[src/rtl/dup_addsub_pipe_pkg.sv]
// Shared constants for the duplicated add/subtract path:
// op-code encodings, two-rail error codes and err_cause bit positions.
package dc_alu_pkg;

  localparam logic [2:0] OP_ADD  = 3'b001;
  localparam logic [2:0] OP_SUB  = 3'b010;
  localparam logic [2:0] OP_RSUB = 3'b100;

  localparam logic [1:0] TR_OK   = 2'b10;
  localparam logic [1:0] TR_ERR  = 2'b11;
  localparam logic [1:0] TR_NONE = 2'b00;

  localparam int ERR_PAR  = 0;
  localparam int ERR_CODE = 1;
  localparam int ERR_MIS  = 2;

  // Only the three one-hot codes are legal; anything else is a code error.
  function automatic logic op_legal(input logic [2:0] c);
    return (c == OP_ADD) || (c == OP_SUB) || (c == OP_RSUB);
  endfunction

endpackage

[src/rtl/dup_addsub_pipe_if.sv]
// Operand/result bus of dup_addsub_pipe: operand beat with parity and
// op code in, duplicated results with two-rail error codes out.
interface dup_addsub_pipe_if #(
  parameter int W = 3
) ();

  logic         in_valid;
  logic         in_ready;
  logic [W-1:0] a;
  logic [W-1:0] b;
  logic         par;
  logic [2:0]   c;

  logic         out_valid;
  logic         out_ready;
  logic [W-1:0] x;
  logic [W-1:0] y;
  logic         xc;
  logic         yc;
  logic [1:0]   xe;
  logic [1:0]   ye;
  logic [2:0]   err_cause;

  // Operand source / result sink side
  modport master (
    output in_valid, a, b, par, c, out_ready,
    input  in_ready, out_valid, x, y, xc, yc, xe, ye, err_cause
  );

  // Arithmetic unit side
  modport slave (
    input  in_valid, a, b, par, c, out_ready,
    output in_ready, out_valid, x, y, xc, yc, xe, ye, err_cause
  );

endinterface

[src/rtl/dup_addsub_pipe_core.sv]
// dc_addsub_core: combinational negate-mux-add, one per datapath copy.
// A or B is two's-complement negated depending on the op code, then the
// selected operands are summed with a carry-out.
module dc_addsub_core
  import dc_alu_pkg::*;
#(
  parameter int W = 3
) (
  input  logic [W-1:0] a_i,
  input  logic [W-1:0] b_i,
  input  logic [2:0]   c_i,
  output logic [W-1:0] sum_o,
  output logic         co_o
);

  localparam logic [W-1:0] ONE = {{(W-1){1'b0}}, 1'b1};

  logic [W-1:0] a_sel;
  logic [W-1:0] b_sel;
  logic [W:0]   sum;

  // Operand negation select followed by the W+1 bit add
  always_comb begin
    a_sel = (c_i[0] | c_i[1]) ? a_i : (~a_i + ONE);
    b_sel = (c_i[0] | c_i[2]) ? b_i : (~b_i + ONE);
    sum   = {1'b0, a_sel} + {1'b0, b_sel};
  end

  assign sum_o = sum[W-1:0];
  assign co_o  = sum[W];

endmodule

[src/rtl/dup_addsub_pipe.sv]
// dup_addsub_pipe: two-stage elastic add/subtract pipeline with two
// independent datapath copies, parity/op-code/mismatch checking and
// two-rail error outputs. Sticky error status and the saturating error
// counter exist only when STICKY_ERR_EN is defined; otherwise they read 0.
module dup_addsub_pipe
  import dc_alu_pkg::*;
#(
  parameter int W     = 3,
  parameter int CNT_W = 8
) (
  input  logic               clk,
  input  logic               rst_n,
  dup_addsub_pipe_if.slave   bus,
  input  logic [W-1:0]       inj_flip,
  input  logic               err_clr,
  output logic               err_sticky,
  output logic [CNT_W-1:0]   err_cnt
);

  logic         s1_valid_q;
  logic [W-1:0] a_q, b_q;
  logic         par_q;
  logic [2:0]   c_q;

  logic         s2_valid_q;
  logic [W-1:0] x_q, y_q;
  logic         xc_q, yc_q;
  logic [1:0]   xe_q, ye_q;
  logic [2:0]   cause_q;

  logic [W-1:0] cx_sum, cy_sum;
  logic         cx_co, cy_co;
  logic [W-1:0] x_d, y_d;
  logic         xc_d, yc_d;
  logic [2:0]   cause_d;
  logic [1:0]   tr_d;
  logic         beat_err;

  logic s2_ready;
  logic s2_load;
  logic s1_accept;

  // S2 can take a new beat when empty or when its beat leaves this cycle;
  // that is exactly when S1 advances, so in_ready follows from it.
  assign s2_ready     = !s2_valid_q || bus.out_ready;
  assign s2_load      = s2_ready && s1_valid_q;
  assign bus.in_ready = !s1_valid_q || s2_ready;
  assign s1_accept    = bus.in_valid && bus.in_ready;

  // Stage 1: operand, parity and op-code register
  always_ff @(posedge clk or negedge rst_n) begin
    if (!rst_n) begin
      s1_valid_q <= 1'b0;
      a_q        <= '0;
      b_q        <= '0;
      par_q      <= 1'b0;
      c_q        <= '0;
    end else begin
      if (bus.in_ready) s1_valid_q <= bus.in_valid;
      if (s1_accept) begin
        a_q   <= bus.a;
        b_q   <= bus.b;
        par_q <= bus.par;
        c_q   <= bus.c;
      end
    end
  end

  dc_addsub_core #(.W(W)) u_copy_x (
    .a_i   (a_q),
    .b_i   (b_q),
    .c_i   (c_q),
    .sum_o (cx_sum),
    .co_o  (cx_co)
  );

  dc_addsub_core #(.W(W)) u_copy_y (
    .a_i   (a_q),
    .b_i   (b_q),
    .c_i   (c_q),
    .sum_o (cy_sum),
    .co_o  (cy_co)
  );

  // Error detection; an illegal code zeroes both copies so the compare
  // cannot also flag a mismatch from the injected flip.
  always_comb begin
    x_d  = cx_sum;
    xc_d = cx_co;
    y_d  = cy_sum ^ inj_flip;
    yc_d = cy_co;
    cause_d = '0;
    cause_d[ERR_PAR]  = ^{a_q, b_q, par_q};
    cause_d[ERR_CODE] = !op_legal(c_q);
    if (cause_d[ERR_CODE]) begin
      x_d  = '0;
      xc_d = 1'b0;
      y_d  = '0;
      yc_d = 1'b0;
    end
    cause_d[ERR_MIS] = ({x_d, xc_d} != {y_d, yc_d});
    beat_err = |cause_d;
    tr_d     = beat_err ? TR_ERR : TR_OK;
  end

  // Stage 2: both results and error flags, held while stalled
  always_ff @(posedge clk or negedge rst_n) begin
    if (!rst_n) begin
      s2_valid_q <= 1'b0;
      x_q        <= '0;
      y_q        <= '0;
      xc_q       <= 1'b0;
      yc_q       <= 1'b0;
      xe_q       <= TR_NONE;
      ye_q       <= TR_NONE;
      cause_q    <= '0;
    end else begin
      if (s2_ready) s2_valid_q <= s1_valid_q;
      if (s2_load) begin
        x_q     <= x_d;
        y_q     <= y_d;
        xc_q    <= xc_d;
        yc_q    <= yc_d;
        xe_q    <= tr_d;
        ye_q    <= tr_d;
        cause_q <= cause_d;
      end
    end
  end

  assign bus.out_valid = s2_valid_q;
  assign bus.x         = x_q;
  assign bus.y         = y_q;
  assign bus.xc        = xc_q;
  assign bus.yc        = yc_q;
  assign bus.xe        = xe_q;
  assign bus.ye        = ye_q;
  assign bus.err_cause = cause_q;

`ifdef STICKY_ERR_EN
  localparam logic [CNT_W-1:0] CNT_ONE = {{(CNT_W-1){1'b0}}, 1'b1};
  localparam logic [CNT_W-1:0] CNT_MAX = '1;

  logic             sticky_q;
  logic [CNT_W-1:0] cnt_q;

  // Sticky/counter update once per errored beat on its S2 load; a clear
  // coinciding with an errored beat leaves that beat counted.
  always_ff @(posedge clk or negedge rst_n) begin
    if (!rst_n) begin
      sticky_q <= 1'b0;
      cnt_q    <= '0;
    end else if (s2_load && beat_err) begin
      sticky_q <= 1'b1;
      if (err_clr)               cnt_q <= CNT_ONE;
      else if (cnt_q != CNT_MAX) cnt_q <= cnt_q + CNT_ONE;
    end else if (err_clr) begin
      sticky_q <= 1'b0;
      cnt_q    <= '0;
    end
  end

  assign err_sticky = sticky_q;
  assign err_cnt    = cnt_q;
`else
  logic unused_err_clr;
  assign unused_err_clr = err_clr;
  assign err_sticky     = 1'b0;
  assign err_cnt        = '0;
`endif

endmodule

[src/flat_wrapper.sv]
// flat-port wrapper written by rule: the top's interface ports become plain ports
module dup_addsub_pipe_flat import dc_alu_pkg::*;
#(
  parameter int W     = 3,
  parameter int CNT_W = 8
)
  (clk, rst_n, inj_flip, err_clr, err_sticky, err_cnt, bus_in_valid, bus_a, bus_b, bus_par, bus_c, bus_out_ready, bus_in_ready, bus_out_valid, bus_x, bus_y, bus_xc, bus_yc, bus_xe, bus_ye, bus_err_cause);
  dup_addsub_pipe_if #(.W(W)) bus_i ();
  input  logic clk;
  input  logic rst_n;
  input  logic [W-1:0] inj_flip;
  input  logic err_clr;
  output logic err_sticky;
  output logic [CNT_W-1:0] err_cnt;
  input wire logic [$bits(bus_i.in_valid)-1:0] bus_in_valid;
  input wire logic [$bits(bus_i.a)-1:0] bus_a;
  input wire logic [$bits(bus_i.b)-1:0] bus_b;
  input wire logic [$bits(bus_i.par)-1:0] bus_par;
  input wire logic [$bits(bus_i.c)-1:0] bus_c;
  input wire logic [$bits(bus_i.out_ready)-1:0] bus_out_ready;
  output wire logic [$bits(bus_i.in_ready)-1:0] bus_in_ready;
  output wire logic [$bits(bus_i.out_valid)-1:0] bus_out_valid;
  output wire logic [$bits(bus_i.x)-1:0] bus_x;
  output wire logic [$bits(bus_i.y)-1:0] bus_y;
  output wire logic [$bits(bus_i.xc)-1:0] bus_xc;
  output wire logic [$bits(bus_i.yc)-1:0] bus_yc;
  output wire logic [$bits(bus_i.xe)-1:0] bus_xe;
  output wire logic [$bits(bus_i.ye)-1:0] bus_ye;
  output wire logic [$bits(bus_i.err_cause)-1:0] bus_err_cause;
  assign bus_i.in_valid = bus_in_valid;
  assign bus_i.a = bus_a;
  assign bus_i.b = bus_b;
  assign bus_i.par = bus_par;
  assign bus_i.c = bus_c;
  assign bus_i.out_ready = bus_out_ready;
  assign bus_in_ready = bus_i.in_ready;
  assign bus_out_valid = bus_i.out_valid;
  assign bus_x = bus_i.x;
  assign bus_y = bus_i.y;
  assign bus_xc = bus_i.xc;
  assign bus_yc = bus_i.yc;
  assign bus_xe = bus_i.xe;
  assign bus_ye = bus_i.ye;
  assign bus_err_cause = bus_i.err_cause;
  dup_addsub_pipe #(.W(W), .CNT_W(CNT_W)) u_core (.clk(clk), .rst_n(rst_n), .bus(bus_i), .inj_flip(inj_flip), .err_clr(err_clr), .err_sticky(err_sticky), .err_cnt(err_cnt));
endmodule
[config.mk]
export PLATFORM = asap7
export DESIGN_NAME = dup_addsub_pipe_flat
export DESIGN_NICKNAME = d
export VERILOG_FILES = /design/src/rtl/dup_addsub_pipe_pkg.sv /design/src/rtl/dup_addsub_pipe_if.sv /design/src/rtl/dup_addsub_pipe_core.sv /design/src/rtl/dup_addsub_pipe.sv /design/src/flat_wrapper.sv
export SDC_FILE = /design/constraint.sdc
export NUM_CORES = 1
export LEC_CHECK = 0
export BUFFER_PORTS_ARGS = -buffer_cell BUFx2_ASAP7_75t_R
export CAP_MARGIN = 5
export CELL_PAD_IN_SITES_DETAIL_PLACEMENT = 1
export CELL_PAD_IN_SITES_GLOBAL_PLACEMENT = 1
export CORE_MARGIN = 1.2
export CORE_UTILIZATION = 45
export CORNER = TC
export CTS_BUF_LIST = BUFx4_ASAP7_75t_R BUFx8_ASAP7_75t_R BUFx16f_ASAP7_75t_R
export CTS_CLUSTER_SIZE = 25
export DETAILED_ROUTE_END_ITERATION = 8
export PLACE_DENSITY = 0.89
export SETUP_SLACK_MARGIN = 15.0
export SLEW_MARGIN = 20
export SYNTH_ARGS = -nofsm -noshare
export SYNTH_HDL_FRONTEND = slang
export SYNTH_SLANG_ARGS = --single-unit
[constraint.sdc]
# times in ps, capacitances in fF
create_clock -name clk -period 640 [get_ports clk]
set_clock_uncertainty 10 [all_clocks]
set_input_delay 64 -clock clk [delete_from_list [all_inputs] [get_ports clk]]
set_output_delay 64 -clock clk [all_outputs]
set_load 0.5 [all_outputs]
==> results.md, run 1 <==
* First-pass GRT wire length at 615 µm
* Part of the power in registers at 39.7%
* WL final at between 300 and 400 µm
* Vias in the first global route at 1372
* M4 wire length at 27 µm
* Reg2reg end: u_core.bus.y[2]$_DFFE_PN0P_
* Placed instance count at 248
* Maximum clock rate at 2.212 GHz
* CP Class: reg -> reg
* DRT Pass-1 Iters at 2
* Die Footprint at 86.86 µm²
* RSZ-0062 raised after global routing: no
* Fin. Hold Viols at 0
* Flop2flop setup slack at 188 ps
* Max VDD drop at 1.119 mV
* CTS Buffer Depth at 2
* Core area at between 40 and 50 µm²
* Final setup TNS at 0 ps
* WL M2 at 149 µm
* Clock latency on the worst-skew pair at 54 ps
* Seq/Total Area, Yosys at around 42%
* Final GP Congestion at 0.4983
* CP arrival at 492 ps
* Pwr Density at 5688 nW/µm²
* Port buffer count at 33
* Status: complete, no violations
* Routed WL per cell at approximately 1.5 µm
* Nets at 222
* Post-CTS resize count at 0
* Sw power at 50.32 µW
* N_diodes at 0
* Area after DPL at 25.19 µm²
* Clock-pin slew on the worst setup and hold paths at between 20 and 30 ps
* Period Utilization, post-route at between 70% and 80%
* TritonCTS Buffers at 3
* CTS tree: done
* Period minus WS final at around 450 ps
* Initial Util at 46.55%
* Largest net degree at the start of global routing at 25
* CTS Hold Bufs at 0
* Crit path max fanout at 7
* DR iter-0 viols at 16
* Chip height at a little over 9 µm
* Switching share of power at 34.59%
* Comb pwr share at about 44%
* Area Growth Syn to Fin at 18.68%
* Chip Width at 9.320 µm
* Int Power at 95.12 µW
* Clock root buffer: BUFx4
* Relative slew slack at 66.38%
* Gr usage total at 5.474%
* Post-CTS Setup Inserts at 0
* Worst r2r src: u_core.c_q[0]$_DFFE_PN0P_
* M3 wire len at 177 µm
* Pleak at 0.01539 µW
* Final Setup Violations at 0
* DR top layer: M5
* Post-synthesis cell count at around 150
* Via count at 1381
* Vias/cell at roughly 5.5
* Crit. Startpoint: u_core.c_q[0]$_DFFE_PN0P_
* Min-Delay Path Class: in -> reg
* Ports at 44
* Crit path capture type: register
* Fill cells at 345
* Rows at 25
* Gr ovfl total at 0
* Non-filler instance count after layout at 252
* Share of layout cells above drive strength 1 at 34.65%
* Max cap viols at 0
* Final Max Slew Viols at 0
* Worst Setup Start Kind: register
* Drt drc at 0
* Worst slew pin tran at 107.6 ps
* Most common cell after layout, fill and taps aside: BUFx2
* Htree depth at 1
* Critical Path Sink: u_core.bus.y[2]$_DFFE_PN0P_
* Synth cell types at 32
* Critical Path RT at 680 ps
* Commonest non-fill, non-tap cells in the layout: 33 x BUFx2, 24 x DFFASRHQNx1, 24 x TIEHIx1
* Clock share of power at 16.1%
* Final ANT Viol Nets at 0
* Count of state elements after synthesis at 24
* Avg Inst Size Synth at 0.1399 µm²
* Synth Warn # at 1
* Hpwl dp at 301.1 µm
* Mapped cell area at between 20 and 25 µm²
* Layout Cell Area excl Fill at 25.57 µm²
* R2R cell count at 9
* Clk sink count at 24
[state kept, by name, summed over array words and instances, names as in the netlist]
name                  flops
u_core.c_q                3
u_core.bus.out_valid      1
u_core.bus.x              3
u_core.bus.xe             2
u_core.s1_valid_q         1
u_core.b_q                3
u_core.a_q                3
u_core.bus.y              3
u_core.bus.err_cause      3
u_core.bus.xc             1
u_core.par_q              1
[synth_stat cells (all sizes together)]
master      n  area [µm²]
DFFASRHQN  24       9.098
FA          1      0.2041
OA21        5      0.5103
INV        21      0.9185
OAI22       1      0.1458
BUF        20       1.575
XNOR2       8       1.283
AND3        1     0.08748
AO32        2      0.2333
OR3         4      0.3499
OR5         1      0.1166
OR2         4      0.3499
AND2        6      0.5832
NOR2       13       1.137
AO22        5      0.6561
AND4        1      0.1021
TIELO       1     0.04374
AO21       11      0.9623
AO211       2      0.4666
OA211       2      0.2333
TIEHI       1     0.04374
AO33        1      0.1458
AO221       2      0.3208
OAI21       2      0.2333
XOR2        3      0.4811
NOR3        1      0.1604
AOI22       1      0.1458
AOI211      1      0.1750
NAND2       9      0.7873
[cell families after synthesis]
logic type                 share of synthesized area [%]
other                                             0.4060
DFF                                                42.22
xor gates and xnor gates                           8.187
adders and majority gates                         0.9472
buffers and inverters                              11.57
and+or+nand+nor                                    17.05
AOI/OAI and AO/OA                                  19.62
[power groups by stage]
stage          Sequential, µW  Combinational [µW]  Clock [µW]
6_report                 57.8                64.3        23.4
3_5_place_dp             59.0                65.0           0
4_1_cts                  57.9                65.2        23.9
2_1_floorplan            56.5                55.3           0
5_1_grt                  58.5                68.6        25.1
3_3_place_gp             58.8                64.1           0
[worst min path at each step]
stage,endpoint,from,depth (start not counted),slack [ps]
after global routing,u_core.bus.out_valid$_DFFE_PN0P_,bus_out_ready,2,8
final,u_core.bus.out_valid$_DFFE_PN0P_,bus_out_ready,2,10
after detailed placement,u_core.bus.xe[1]$_DFFE_PN0P_,u_core.bus.xe[1]$_DFFE_PN0P_,1,47
after global placement,u_core.bus.xe[1]$_DFFE_PN0P_,u_core.bus.xe[1]$_DFFE_PN0P_,1,46
after CTS,u_core.bus.out_valid$_DFFE_PN0P_,bus_out_ready,2,9
after floorplan,u_core.a_q[0]$_DFFE_PN0P_,rst_n,0,33
[layer usage]
layer,GRT usage [%],vias up
M1,-,548
M2,11.13,753
M3,11.00,62
M4,2.378,18
M5,2.280,0
M6,0,0
M7,0,-
[cell type report]
cell class | instances | area [µm²] | share of cell area, %
clock buffers | 3 | 0.3062 | 1.197
clock inverters | 1 | 0.07290 | 0.2851
inverters | 21 | 0.9185 | 3.592
multi-input cells | 87 | 9.871 | 38.60
flip-flops and latches | 24 | 9.098 | 35.58
well taps | 50 | 1.458 | 5.701
tie cells | 33 | 1.443 | 5.644
repair buffers | 33 | 2.406 | 9.407
[worst max-delay path: stages, from the launching register on]
cell         delay, ps
DFFASRHQNx1         85
NAND2x1             44
OR2x2               31
XNOR2x2             37
FAx1                58
INVx1               26
OA211x2             44
OR5x1               53
AND4x1              23
AO221x2             34
[through the flow]
step | worst slack (ps) | power [µW] | hold slack [ps] | utilization, %
6_report | 188.0 | 145.4 | 9.530 | 55.24
3_5_place_dp | 195.1 | 124.0 | 46.74 | 54.43
2_1_floorplan | 216.9 | 111.8 | 32.84 | -
4_1_cts | 187.7 | 147.0 | 9.306 | 55.24
5_1_grt | 171.3 | 152.3 | 7.935 | 55.24
3_3_place_gp | 198.1 | 122.9 | 45.91 | 54.43
No activity file was read; power rests on OpenSTA's default activity.
==> inputs of run 2 (changes only) <==
CORE_UTILIZATION = 38   (was 45)
PLACE_DENSITY = 0.81   (was 0.89)
clock period = 370 ps   (was 640 ps; I/O delays follow)
==> run 2 against run 1 <==
The run now ends with negative setup slack unresolved. Non-clock buffer count up 31. Die area up 14%. Via count up 8.8%. Core utilization down 3.3 points. Combinational power up 110%. First-iteration DRC count up 6.3%. Global-route usage down 0.14 points. Critical path depth up 1. Largest power group unchanged.
==> results.md, run 2 (same netlist as run 1, synthesis figures left out) <==
* Status: finished, violations left
* Failing checks: negative setup slack
* Placed instance count at 266
* Final GP Congestion at 0.5137
* N_diodes at 0
* Maximum clock rate at 2.629 GHz
* Worst slew pin tran at about 100 ps
* Initial Util at between 30% and 40%
* Nets at 253
* Slowest CP cell: DFFASRHQNx1
* Hpwl dp at 313.6 µm
* Clock latency on the worst-skew pair at 54 ps
* Crit. Startpoint: u_core.c_q[0]$_DFFE_PN0P_
* TritonCTS Buffers at 3
* Area after DPL at between 20 and 30 µm²
* RSZ-0062 raised after global routing: yes
* Final ANT Viol Nets at 0
* Clock-pin slew on the worst setup and hold paths at 25 ps
* Gr ovfl total at 0
* Crit path capture type: register
* Rows at 27
* Final Setup Violations at 1
* Drt drc at 0
* CP arrival at 408 ps
* Gr usage total at under 10%
* Via count at 1503
* Share of layout cells above drive strength 1 at 43.10%
* Worst r2r src: u_core.c_q[0]$_DFFE_PN0P_
* Fill cells at just over 400
* Commonest non-fill, non-tap cells in the layout: 46 x BUFx2, 24 x DFFASRHQNx1, 24 x TIEHIx1
* Largest net degree at the start of global routing at 25
* Crit path cell chain: NAND2x1 > OR2x2 > XNOR2x2 > FAx1 > BUFx3 > BUFx6f > AO211x2 > AO32x1 > AND4x1 > AO221x2
* Reg2reg end: u_core.bus.y[2]$_DFFE_PN0P_
* CTS Buffer Depth at 2
* Non-filler instance count after layout at 286
* Htree depth at 1
* Chip Width at 9.930 µm
* Final Max Slew Viols at 0
* Pleak at 0.01829 µW
* Clk sink count at 24
* Period minus WS final at approximately 380 ps
* Max stage delay on crit path at 77 ps
* Flop2flop setup slack at -10 ps
* Max VDD drop at about 1.9 mV
* WHS at 0.4694 ps
* DRT Pass-1 Iters at 3
* Final Total Pwr at 268.3 µW
* DR iter-0 viols at 17
* Critical Path RT at 397 ps
* Die Footprint at 98.60 µm²
* First-pass GRT wire length at ~680 µm
* Max cap viols at 0
* Relative slew slack at between 60% and 70%
* Crit path max fanout at 4
* WL final at 415 µm
* Routed WL per cell at around 1.5 µm
* Chip height at around 9.9 µm
* Vias in the first global route at 1514
* Critical Path Sink: u_core.bus.y[2]$_DFFE_PN0P_
* Layout Cell Area excl Fill at roughly 28 µm²
* Min-Delay Path Class: in -> async
* R2R cell count at 10
* Core area at 54.33 µm²
* Most common cell after layout, fill and taps aside: BUFx2
* Pwr Density at roughly 9500 nW/µm²
* Vias/cell at 5.255
* Port buffer count at 33
* CTS tree: done
* Ports at 44
* Worst Setup Start Kind: register
* Period Utilization, post-route at 102.8%
* CP Class: reg -> reg
* Fin. Hold Viols at 0
* Area Growth Syn to Fin at 30.85%
* Clock root buffer: BUFx4
* Final WS setup at -10.37 ps
run 2: cell count changes in the layout (fill, tap and decap cells not counted), sizes merged:
| cell | delta |
|---|---|
| BUF | +31 |
| INV | -1 |
run 2: critical path, delay by kind of cell (launching register included):
| family | cells | cell delay (ps) |
|---|---|---|
| AO/OA/AOI/OAI | 3 | 72 |
| XOR/XNOR | 1 | 36 |
| adder cells (fa/ha/maj) | 1 | 41 |
| buffers and inverters | 2 | 48 |
| flip-flops | 1 | 77 |
| AND/OR/NAND/NOR | 3 | 78 |
run 2: power by group:
| group | switching (µW) | total [µW] | internal (µW) |
|---|---|---|---|
| Clock | 22.4 | 37.3 | 14.9 |
| Combinational | 56.4 | 134 | 77.9 |
| Sequential | 10.5 | 96.7 | 86.1 |
run 2: metal layers:
metal | track usage [%] | vias to the layer above | routed length [µm]
M2 | 10.98 | 806 | 165
M3 | 11.25 | 67 | 203
M4 | 2.138 | 21 | 32
M5 | 1.495 | 0 | 14
M6 | 0 | 0 | 0
M7 | 0 | - | 0
M1 | - | 609 | -
run 2: metrics by stage:
stage                     setup WS, ps  TNS [ps]  util [%]
final                           -10.37    -10.37     51.91
after global routing            -20.85    -20.85     51.91
after CTS                       -13.54    -13.54     51.58
after detailed placement        -12.96    -12.96     48.85
after global placement          -8.806    -8.806     48.85
after floorplan                 -39.24    -57.34         -
run 2: what timing repair did:
item,in CTS,in global routing
endpoints found under the hold margin,35,0
setup buffers,2,2
gates resized for setup,1,0
hold buffers,13,0
pin swaps,6,3
endpoints found under the setup margin,2,3
run 2: cell type report:
type	count	area [µm²]	share of cell area, %
tap	54	1.575	5.584
timing repair buffer	64	4.986	17.68
tie	33	1.443	5.119
multi-input combinational	87	9.871	35.01
inverter	21	0.9185	3.257
sequential	24	9.098	32.26
clock buffer	3	0.3062	1.086
run 2: worst min-delay path by stage:
stage               cells after the start                          endpoint     startpoint  slack (ps)
CTS                                     4         u_core.b_q[1]$_DFFE_PN0P_       bus_b[1]           2
finish                                  2      u_core.bus.xe[1]$_DFFE_PN0P_          rst_n         0.5
global route                            4         u_core.b_q[1]$_DFFE_PN0P_       bus_b[1]           3
floorplan                               0         u_core.a_q[0]$_DFFE_PN0P_          rst_n           6
detailed placement                      2  u_core.bus.out_valid$_DFFE_PN0P_  bus_out_ready          44
global placement                        2  u_core.bus.out_valid$_DFFE_PN0P_  bus_out_ready          44
